===== config.mk =====
export PLATFORM = asap7
export DESIGN_NAME = spi_transaction_controller
export DESIGN_NICKNAME = d
export VERILOG_FILES = /design/src/rtl/spi_transaction_controller.sv
export SDC_FILE = /design/constraint.sdc
export NUM_CORES = 1
export LEC_CHECK = 0
export ABC_CLOCK_PERIOD_IN_PS = 425
export BUFFER_PORTS_ARGS = -buffer_cell BUFx2_ASAP7_75t_R
export CAP_MARGIN = 20
export CORE_AREA = 1 1 5.1 5.3
export CORNER = WC
export DETAILED_ROUTE_END_ITERATION = 10
export DIE_AREA = 0 0 6.1 6.3
export PLACE_DENSITY = 0.73
export SETUP_SLACK_MARGIN = 40.0
export SYNTH_ARGS = -nofsm -noshare
export SYNTH_HDL_FRONTEND = slang
export SYNTH_SLANG_ARGS = --single-unit

===== constraint.sdc =====
# times in ps, capacitances in fF
create_clock -name clk -period 425 [get_ports clk]
set_input_delay 85 -clock clk [delete_from_list [all_inputs] [get_ports clk]]
set_output_delay 85 -clock clk [all_outputs]
set_load 5 [all_outputs]

===== src/rtl/spi_transaction_controller.sv =====
// Transaction sequencer for the SPI memory datapath: command byte, then one data byte in or out.
// Optional address-increment burst mode is enabled by defining SPI_BURST_EN.
module spi_transaction_controller #(
  parameter int ADDR_BITS = 7,
  parameter int DATA_BITS = 8,
  parameter int CNT_W     = 4
) (
  input  logic       clk,
  input  logic       reset,
  input  logic       cs_n,
  input  logic       pos_edge,
  input  logic       sr_rw_bit,
  output logic       addr_we,
  output logic       sr_load,
  output logic       dm_we,
  output logic       miso_oe,
  output logic       addr_inc,
  output logic       busy,
  output logic       protocol_err,
  output logic [2:0] state
);

`ifdef SPI_BURST_EN
  typedef enum logic [3:0] {
    IDLE       = 4'd0,
    GET_ADDR   = 4'd1,
    LATCH_ADDR = 4'd2,
    READ_LOAD  = 4'd3,
    READ_SHIFT = 4'd4,
    WRITE_GET  = 4'd5,
    WRITE_MEM  = 4'd6,
    DONE       = 4'd7,
    ADDR_INC   = 4'd8
  } state_t;
  localparam state_t AFTER_DATA = ADDR_INC;
`else
  typedef enum logic [2:0] {
    IDLE       = 3'd0,
    GET_ADDR   = 3'd1,
    LATCH_ADDR = 3'd2,
    READ_LOAD  = 3'd3,
    READ_SHIFT = 3'd4,
    WRITE_GET  = 3'd5,
    WRITE_MEM  = 3'd6,
    DONE       = 3'd7
  } state_t;
  localparam state_t AFTER_DATA = DONE;
`endif

  localparam logic [CNT_W-1:0] ADDR_LAST = CNT_W'(ADDR_BITS);
  localparam logic [CNT_W-1:0] DATA_LAST = CNT_W'(DATA_BITS - 1);

  state_t           state_q, state_d;
  logic [CNT_W-1:0] bit_cnt_q, bit_cnt_d;
  logic             err_q, err_d;
  logic             counting;
  logic             last_addr_edge;
  logic             last_data_edge;

  assign counting       = (state_q == GET_ADDR) || (state_q == READ_SHIFT) ||
                          (state_q == WRITE_GET);
  assign last_addr_edge = pos_edge && (bit_cnt_q == ADDR_LAST);
  assign last_data_edge = pos_edge && (bit_cnt_q == DATA_LAST);

`ifdef SPI_BURST_EN
  logic dir_q, dir_d;

  assign dir_d = (state_q == LATCH_ADDR) ? sr_rw_bit : dir_q;

  always_ff @(posedge clk or posedge reset) begin
    if (reset) begin
      dir_q <= 1'b0;
    end else begin
      dir_q <= dir_d;
    end
  end
`endif

  always_ff @(posedge clk or posedge reset) begin
    if (reset) begin
      state_q   <= IDLE;
      bit_cnt_q <= '0;
      err_q     <= 1'b0;
    end else begin
      state_q   <= state_d;
      bit_cnt_q <= bit_cnt_d;
      err_q     <= err_d;
    end
  end

  // cs_n high before the data phase has finished is an abort; it wins over any edge that cycle.
  always_comb begin
    state_d = state_q;
    err_d   = 1'b0;
    case (state_q)
      IDLE: begin
        if (!cs_n) state_d = GET_ADDR;
      end
      GET_ADDR: begin
        if (cs_n) begin
          state_d = IDLE;
          err_d   = 1'b1;
        end else if (last_addr_edge) begin
          state_d = LATCH_ADDR;
        end
      end
      LATCH_ADDR: begin
        if (cs_n) begin
          state_d = IDLE;
          err_d   = 1'b1;
        end else if (sr_rw_bit) begin
          state_d = READ_LOAD;
        end else begin
          state_d = WRITE_GET;
        end
      end
      READ_LOAD: begin
        if (cs_n) begin
          state_d = IDLE;
          err_d   = 1'b1;
        end else begin
          state_d = READ_SHIFT;
        end
      end
      READ_SHIFT: begin
        if (cs_n) begin
          state_d = IDLE;
          err_d   = 1'b1;
        end else if (last_data_edge) begin
          state_d = AFTER_DATA;
        end
      end
      WRITE_GET: begin
        if (cs_n) begin
          state_d = IDLE;
          err_d   = 1'b1;
        end else if (last_data_edge) begin
          state_d = WRITE_MEM;
        end
      end
      WRITE_MEM: begin
        state_d = cs_n ? IDLE : AFTER_DATA;
      end
      DONE: begin
        if (cs_n) state_d = IDLE;
      end
`ifdef SPI_BURST_EN
      ADDR_INC: begin
        if (cs_n) begin
          state_d = IDLE;
        end else if (dir_q) begin
          state_d = READ_LOAD;
        end else begin
          state_d = WRITE_GET;
        end
      end
`endif
      default: begin
        state_d = IDLE;
      end
    endcase
  end

  // Any state change restarts the bit count, so each counting state starts from zero.
  always_comb begin
    bit_cnt_d = bit_cnt_q;
    if (state_d != state_q) begin
      bit_cnt_d = '0;
    end else if (pos_edge && counting) begin
      bit_cnt_d = bit_cnt_q + CNT_W'(1);
    end
  end

  assign addr_we      = (state_q == LATCH_ADDR);
  assign sr_load      = (state_q == READ_LOAD);
  assign dm_we        = (state_q == WRITE_MEM);
  assign miso_oe      = (state_q == READ_SHIFT);
  assign busy         = (state_q != IDLE);
  assign protocol_err = err_q;
  assign state        = state_q[2:0];

`ifdef SPI_BURST_EN
  assign addr_inc = (state_q == ADDR_INC);
`else
  assign addr_inc = 1'b0;
`endif

endmodule


==> reports/metrics.csv, run 1 <==
metric,value,unit
htreeDepth,1,
core-area,16.40,um^2
rows,15,
path_cells,BUFx3 -> AND3x2 -> BUFx3,
postRouteWirelength,147,um
ios,15,
max_freq,2.635,GHz
post_drt_via_cell_ratio,5.246,
fin_ws,45.50,ps
vdd_drop_max,0.9888,mV
synth_comb_area_leader,simple AND/OR/NAND/NOR gates,
timing.rr.end,bit_cnt_q[3]$_DFFE_PP0P_,
yosysSeqAreaShare,39.02,%
tns,0,ps
critical_path_class,reg -> out,
drc,0,
crit_family,flip-flops,
clkSinkCount,8,
netlist_top_cells_area,"DFFASRHQNx1 (39%), AND3x1 (6.8%), AND2x2 (4.5%)",
die_x,6.100,um
synth_xor_area_share,4.315,%
crit_path_max_fanout,4,
vias,598,
leakage,0.1232,uW
nNetsFinal,91,
synth-simple-area-share,26.45,%
slew_headroom,66.00,%
holdPathEnd,state[2]$_DFF_PP0_,
ys_warn_count,1,
grt_pass1_wl,241,um
first_global_vias,539,
endpoint_kind,output pin,
grt_start_max_net_pins,9,
crit_path_frequent_cell,BUFx3,
yosysTopAreaCell,DFFASRHQNx1,
drive_gt1_share,51.19,%
finish.instance_area,10.40,um^2
die-area,38.43,um^2
fin_skew,3.112,ps
die_h,6.300,um
critPathLaunchType,flop,
slew_violations,0,
grtUsageTotal,5.073,%
post_dp_cell_area,9.273,um^2
syn_area,7.771,um^2
synth-seq-cells,8,
post-place-ws,69.28,ps
finalSetupViolations,0,
critPathRequiredTime,340,ps
whs,45.54,ps
overflow,0,
hold_class,in -> reg,
finalCritPeriodShare,89.29,%
reg2regPathDepth,5,
ant_nets,0,
min_from,cs_n,
initial_core_util,47.38,%
dr.pass1.iters,2,
cts.clk_slew.worst_paths,24,ps
cts_buffer_depth,2,
status,completed,
critPathSlowestCell,DFFASRHQNx1,
hpwl,105,um
post_drt_wl_per_cell,1.289,um
cts-root-buf,BUFx2,
insertedDiodeCount,0,
rsz0062_at_grt,true,
gp_congestion,0.5111,
synth_cell_types,28,
synth_top_area_share,39.02,%
area_growth,33.77,%
hold_viol,0,
r2r_slack,49,ps
final.min_clock_period,379.5,ps
avgSynthCellArea,0.1363,um^2
port_buffers,13,
dr.first_iter.drc_count,9,
max_stage_delay,112,ps
netlist_instances,57,
crit_arrival,295,ps
crit_buf_inv,2,
drv_cap,0,
synth_compound_area_share,14.07,%
cts_tree,built,
power_density,2884,nW/um^2
cts_hold_buf,0,
utilization,63.38,%
timing.rr.start,state[2]$_DFF_PP0_,
cts_buffers,3,
hold-path-cell-count,2,
synth_adder_area_share,1.689,%
clk_latency,55,ps
worst_slew_pin_slew,108.8,ps
-- cells in the final DEF, fill, tap and decap left out, types with 3 or more instances in the layout --
cell type and instances:
BUFx2 19, DFFASRHQNx1 8, TIEHIx1 8, OR5x1 3, INVx1 5, NAND2x1 4
AND3x1 5, BUFx3 6, AND2x2 4
-- repair_timing --
action                                  CTS  global route
endpoints found under the setup margin    5             5
gates resized for setup                   1             8
pin swaps                                 1             1
setup buffers                             9             1
gates cloned                              0             0
-- worst max-delay path by stage --
stage	from	end	slack, ps	cells past startpoint
floorplan	state[2]$_DFF_PP0_	state[0]$_DFF_PP0_	77	6
finish	state[0]$_DFF_PP0_	miso_oe	46	3
CTS	state[0]$_DFF_PP0_	miso_oe	43	3
detailed placement	state[1]$_DFF_PP0_	bit_cnt_q[2]$_DFFE_PP0P_	69	4
global placement	state[1]$_DFF_PP0_	state[0]$_DFF_PP0_	72	4
global route	state[2]$_DFF_PP0_	bit_cnt_q[3]$_DFFE_PP0P_	38	5
-- cells by family after synthesis --
family | count (synthesis)
xor gates and xnor gates | 2
DFF | 8
other | 2
AOI/OAI and AO/OA | 9
and+or+nand+nor | 21
adders and majority gates | 1
buffers and inverters | 14
-- metrics by stage --
stage,std cells,power (uW)
2_1_floorplan,64,17.21
3_3_place_gp,101,18.13
3_5_place_dp,101,18.17
4_1_cts,113,29.75
5_1_grt,114,30.78
6_report,114,29.98
-- per-layer routing --
layer	vias up	wire length [um]	track usage (%)
M7	-	0	0
M6	0	0	0
M5	0	4	2.285
M4	4	18	2.867
M3	51	62	8.462
M2	313	61	11.75
M1	230	-	-
-- sequential cells by signal, indices dropped and copies added, names as in the netlist --
register,flops
bit_cnt_q,4
protocol_err,1
state,3
-- cells in the mapped netlist (all sizes together) --
cell type,n
AO31,1
OR2,1
AO21,2
AO32,1
XOR2,1
OA211,2
OA21,1
NAND2,5
AND2,5
MAJ,1
XNOR2,1
INV,8
BUF,6
TIELO,1
TIEHI,1
OR4,1
AND3,6
DFFASRHQN,8
AOI21,1
OAI21,1
OR5,3
-- area by class of cell --
cell class                 instances  area (um^2)
fill                              93        6.007
multi-input combinational         33        3.630
sequential                         8        3.033
timing repair buffer              23        1.837
tap                               30       0.8748
inverter                           8       0.4082
tie                                9       0.3937
clock buffer                       3       0.2187
-- where the power goes --
group / internal (uW) / switching, uW
Clock: 5.61 / 5.88
Combinational: 2.90 / 3.56
Sequential: 11.2 / 0.686
Power figures use the tool's default switching activity.
==> run 2, diff against run 1 <==
==> constraint.sdc (replaced) <==
# times in ps, capacitances in fF
create_clock -name clk -period 425 [get_ports clk]
set_input_delay 0 -clock clk [delete_from_list [all_inputs] [get_ports clk]]
set_output_delay 0 -clock clk [all_outputs]
set_load 5 [all_outputs]
==> reports/metrics.csv, run 2 (synthesis results as in run 1) <==
metric,value,unit,change
cts_tree,built,,unchanged
first_global_vias,555,,was 539
hold_class,in -> reg,,unchanged
clkSinkCount,8,,unchanged
rows,15,,unchanged
die_h,6.300,um,unchanged
slew_headroom,65.65,%,was 66.00%
dr.pass1.iters,2,,unchanged
cts_buffer_depth,2,,unchanged
fin_skew,3.081,ps,was 3.112 ps
drv_cap,0,,unchanged
die-area,38.43,um^2,unchanged
final_common_cell,BUFx2,,unchanged
clk_latency,54,ps,was 55 ps
dr.first_iter.drc_count,26,,was 9
port_buffers,13,,unchanged
crit_family,simple AND/OR/NAND/NOR gates,,was flip-flops
final_cells,112,,was 114
crit_buf_inv,0,,was 2
post_drt_wl_per_cell,1.241,um,was 1.289 um
slew_violations,0,,unchanged
area_growth,29.65,%,was 33.77%
status,completed,,unchanged
worst_slew_pin_slew,109.9,ps,was 108.8 ps
finalSetupViolations,0,,unchanged
nFillCells,92,,was 93
post_dp_cell_area,9.419,um^2,was 9.273 um^2
wl_m2,54,um,was 61 um
ctsResizeCount,0,,was 1
htreeDepth,1,,unchanged
path_cells,AND2x4 -> OR5x1 -> XNOR2x1 -> AND2x2,,was BUFx3 -> AND3x2 -> BUFx3
dpl.cell_count,103,,was 101
endpoint_kind,flop,,was output pin
tns,0,ps,unchanged
finalCritPeriodShare,79.54,%,was 89.29%
critical_path_class,reg -> reg,,was reg -> out
critPathRequiredTime,453,ps,was 340 ps
max_freq,2.958,GHz,was 2.635 GHz
crit_path_max_fanout,6,,was 4
overflow,0,,unchanged
power_density,2962,nW/um^2,was 2884 nW/um^2
max_stage_delay,122,ps,was 112 ps
critPathLaunchType,flop,,unchanged
nNetsFinal,89,,was 91
gp_congestion,0.5196,,was 0.5111
grt_pass1_wl,232,um,was 241 um
final.min_clock_period,338.1,ps,was 379.5 ps
rsz0062_at_grt,false,,was true
regMostFlops,bit_cnt_q,,unchanged
layout_common_cells,"BUFx2 (24), DFFASRHQNx1 (8), TIEHIx1 (8)",,"was BUFx2 (19), DFFASRHQNx1 (8), TIEHIx1 (8)"
largest_reg_flops,4,,unchanged
cts-root-buf,BUFx2,,unchanged
ios,15,,unchanged
wl_m4,14,um,was 18 um
vdd_drop_max,1.086,mV,was 0.9888 mV
postRouteWirelength,139,um,was 147 um
die_x,6.100,um,unchanged
wl_m3,65,um,was 62 um
post_drt_via_cell_ratio,5.080,,was 5.246
finish.instance_area,10.07,um^2,was 10.40 um^2
multi_input_area,3.616,um^2,was 3.630 um^2
insertedDiodeCount,0,,unchanged
core-area,16.40,um^2,unchanged
register_area,3.033,um^2,unchanged
leakage,0.1081,uW,was 0.1232 uW
initial_core_util,47.38,%,unchanged
drc,0,,unchanged
grt_start_max_net_pins,11,,was 9
critPathSlowestCell,DFFASRHQNx1,,unchanged
grtUsageTotal,4.820,%,was 5.073%
ant_nets,0,,unchanged
hold_viol,0,,unchanged
hpwl,105.7,um,was 105 um
cts.clk_slew.worst_paths,24,ps,about the same
cts_buffers,3,,unchanged
vias,569,,was 598
drive_gt1_share,48.78,%,was 51.19%
crit_arrival,366,ps,was 295 ps
==> run 2: cell types whose count changed in the layout (fill, tap and decap cells not counted) <==
cell and change:
AND3x1 +1, AND3x2 -1, BUFx2 +5, BUFx3 -6
BUFx6f -1
==> run 2: power breakdown <==
part / switching [uW] / internal [uW] / total (uW)
Combinational: 3.52 / 2.99 / 6.59
Sequential: 0.700 / 11.2 / 11.9
Clock: 5.71 / 5.61 / 11.3
==> run 2: through the flow <==
| step | utilization (%) | hold WS (ps) | setup slack [ps] | total power [uW] |
|---|---|---|---|---|
| 6_report | 61.42 | 8.869 | 86.95 | 29.85 |
| 5_1_grt | 61.42 | 7.511 | 75.73 | 30.96 |
| 4_1_cts | 61.42 | 8.936 | 86.20 | 29.99 |
| 3_5_place_dp | 57.42 | 24.23 | 87.27 | 18.16 |
| 3_3_place_gp | 57.42 | 23.38 | 91.95 | 18.12 |
| 2_1_floorplan | - | -11.06 | 77.01 | 17.21 |
==> run 2: path summary, 6_finish.rpt <==
check | start | end | slack (ps) | cells past startpoint
max in group asynchronous | reset | state[2]$_DFF_PP0_ | 375 | 4
worst min-delay path | sr_rw_bit | state[1]$_DFF_PP0_ | 9 | 3
worst min register to register | bit_cnt_q[2]$_DFFE_PP0P_ | bit_cnt_q[2]$_DFFE_PP0P_ | 113 | 2
worst max register to register | state[0]$_DFF_PP0_ | bit_cnt_q[3]$_DFFE_PP0P_ | 87 | 4
min in group asynchronous | reset | bit_cnt_q[3]$_DFFE_PP0P_ | 20 | 4
worst max-delay path | state[0]$_DFF_PP0_ | bit_cnt_q[3]$_DFFE_PP0P_ | 87 | 4
==> run 2: metal layers <==
layer,vias up,global-route usage (%),share of wire [%]
M7,-,0,0
M6,0,0,0
M5,0,2.612,3.6
M4,6,2.638,10
M3,31,8.381,47
M2,306,10.36,39
M1,226,-,-
==> run 2: worst register-to-register path, stage delays in order, from the launching register on <==
cell         delay [ps]
DFFASRHQNx1         122
AND2x4               52
OR5x1                85
XNOR2x1              22
AND2x2               31
==> run 2: area by class of cell <==
cell class,count,area share [%]
clock buffer,3,2.171
inverter,8,4.052
multi-input combinational,33,35.89
sequential,8,30.10
tap,30,8.683
tie,9,3.907
timing repair buffer,21,15.20
==> run 2: repair_timing <==
item	4_1_cts	5_1_grt
hold buffers	6	0
endpoints found under the hold margin	10	0
setup buffers	0	0
==> run 3, diff against run 2 <==
--- a/config.mk
+++ b/config.mk
@@ -5,7 +5,7 @@
 export SDC_FILE = /design/constraint.sdc
 export NUM_CORES = 1
 export LEC_CHECK = 0
-export ABC_CLOCK_PERIOD_IN_PS = 425
+export ABC_CLOCK_PERIOD_IN_PS = 340
 export BUFFER_PORTS_ARGS = -buffer_cell BUFx2_ASAP7_75t_R
 export CAP_MARGIN = 20
 export CORE_AREA = 1 1 5.1 5.3
==> constraint.sdc (replaced) <==
# times in ps, capacitances in fF
create_clock -name clk -period 340 [get_ports clk]
set_input_delay 0 -clock clk [delete_from_list [all_inputs] [get_ports clk]]
set_output_delay 0 -clock clk [all_outputs]
set_load 5 [all_outputs]
==> reports/metrics.csv, run 3 (synthesis results as in run 1) <==
metric,value,unit,change
dr.pass1.iters,2,,unchanged
tns,0,ps,unchanged
core-area,16.40,um^2,unchanged
layout_common_cells,"BUFx2 (24), DFFASRHQNx1 (8), TIEHIx1 (8)",,unchanged
critPathLaunchType,flop,,unchanged
gp_congestion,0.4834,,was 0.5196
max_freq,3.255,GHz,was 2.958 GHz
sw_frac_of_total,33.40,%,was 33.25%
die_x,6.100,um,unchanged
largest_reg_flops,4,,unchanged
drc,0,,unchanged
path_cells,AND2x4 -> OR5x1 -> XNOR2x1 -> AND2x2,,unchanged
cts_tree,built,,unchanged
die_h,6.300,um,unchanged
max_stage_delay,99,ps,was 122 ps
first_global_vias,608,,was 555
ant_nets,0,,unchanged
nFillCells,92,,unchanged
rows,15,,unchanged
regMostFlops,bit_cnt_q,,unchanged
final_common_cell,BUFx2,,unchanged
insertedDiodeCount,0,,unchanged
cts.clk_slew.worst_paths,24,ps,about the same
cts_buffer_depth,2,,unchanged
post_drt_via_cell_ratio,5.331,,was 5.080
clkPwrFrac,36.6,%,was 37.9%
endpoint_kind,flop,,unchanged
critPathSlowestCell,DFFASRHQNx1,,unchanged
clk_latency,55,ps,was 54 ps
utilization,68.71,%,was 61.42%
finalCritPeriodShare,90.35,%,was 79.54%
postRouteWirelength,156,um,was 139 um
slew_violations,0,,unchanged
drive_gt1_share,56.04,%,was 48.78%
power_frac_seq,37.7,%,was 40.0%
rsz0062_at_grt,true,,was false
drv_cap,0,,unchanged
dr.first_iter.drc_count,5,,was 26
crit_arrival,332,ps,was 366 ps
hold_viol,0,,unchanged
grt_start_max_net_pins,9,,was 11
grtUsageTotal,5.339,%,was 4.820%
critical_path_class,reg -> reg,,unchanged
crit_path_max_fanout,5,,was 6
hold_class,in -> reg,,unchanged
vias,645,,was 569
finalSetupViolations,0,,unchanged
die-area,38.43,um^2,unchanged
ios,15,,unchanged
overflow,0,,unchanged
cts_buffers,3,,unchanged
whs,7.741,ps,was 8.869 ps
port_buffers,13,,unchanged
pwr-share-comb,25.7,%,was 22.1%
leakage,0.1465,uW,was 0.1081 uW
grt_pass1_wl,253,um,was 232 um
power_density,3443,nW/um^2,was 2962 nW/um^2
internal-power,25.70,uW,was 19.81 uW
post-place-ws,21.57,ps,was 87.27 ps
status,completed,,unchanged
final.min_clock_period,307.2,ps,was 338.1 ps
area_growth,45.03,%,was 29.65%
critPathRequiredTime,365,ps,was 453 ps
fin_skew,3.501,ps,was 3.081 ps
worst_slew_pin_slew,105.3,ps,was 109.9 ps
nNetsFinal,98,,was 89
htreeDepth,1,,unchanged
initial_core_util,47.38,%,unchanged
vdd_drop_max,1.070,mV,was 1.086 mV
p_sw,12.96,uW,was 9.923 uW
clkSinkCount,8,,unchanged
post_drt_wl_per_cell,1.289,um,was 1.241 um
slew_headroom,67.10,%,was 65.65%
cts-root-buf,BUFx2,,unchanged
hpwl,111,um,was 105.7 um
fin_ws,32.80,ps,was 86.95 ps
run 3: changes by cell type in the layout (fill, tap and decap cells not counted), sizes merged:
cell / delta
BUF: +9
run 3: metal layers:
metal  share of wire [%]  global-route usage, %  wire length (um)
M6                     0                      0                 0
M4                   7.7                  2.179                12
M2                    35                  10.35                54
M7                     0                      0                 0
M3                    53                  10.41                82
M5                   4.5                  3.264                 7
run 3: stage by stage:
stage	power (uW)	cells	instance area, um^2
global placement	23.00	104	9.652
detailed placement	23.02	104	9.652
CTS	39.17	121	11.07
finish	38.80	121	11.27
global route	40.48	121	11.27
floorplan	21.64	64	8.252
run 3: worst max-delay path, delay by kind of cell, from the launching register on:
family / cells / cell delay (ps)
xor+xnor: 1 / 21
flops: 1 / 99
simple gates: 3 / 156
run 3: what timing repair did:
action                                  in CTS  in global routing
endpoints found under the setup margin      10                 11
resized for setup                            9                  8
pin swaps                                    7                  5
hold buffers                                 5                  0
endpoints found under the hold margin       10                  0
setup buffers                                9                  0
run 3: power groups by stage:
stage          clock [uW]  combinational, uW  sequential [uW]
6_report             14.2               9.95             14.6
4_1_cts              14.7               9.87             14.6
3_3_place_gp            0               7.99             15.0
2_1_floorplan           0               6.55             15.1
5_1_grt              15.4               10.4             14.7
3_5_place_dp            0               7.98             15.0
run 3: final timing paths:
kind / startpoint / endpoint / slack [ps] / cells past startpoint
worst max register to register: state[0]$_DFF_PP0_ / bit_cnt_q[3]$_DFFE_PP0P_ / 33 / 4
worst min-delay path: cs_n / state[2]$_DFF_PP0_ / 8 / 4
worst max-delay path: state[0]$_DFF_PP0_ / bit_cnt_q[3]$_DFFE_PP0P_ / 33 / 4
max in group asynchronous: reset / state[2]$_DFF_PP0_ / 293 / 4
worst min register to register: bit_cnt_q[2]$_DFFE_PP0P_ / bit_cnt_q[2]$_DFFE_PP0P_ / 113 / 2
min in group asynchronous: reset / bit_cnt_q[2]$_DFFE_PP0P_ / 17 / 4
run 3: final cells by class:
type / instances / area [um^2] / share of cell area (%)
tie: 9 / 0.3937 / 3.493
sequential: 8 / 3.033 / 26.91
multi-input combinational: 33 / 3.747 / 33.25
tap: 30 / 0.8748 / 7.762
timing repair buffer: 30 / 2.552 / 22.64
clock buffer: 3 / 0.2187 / 1.940
inverter: 8 / 0.4520 / 4.010
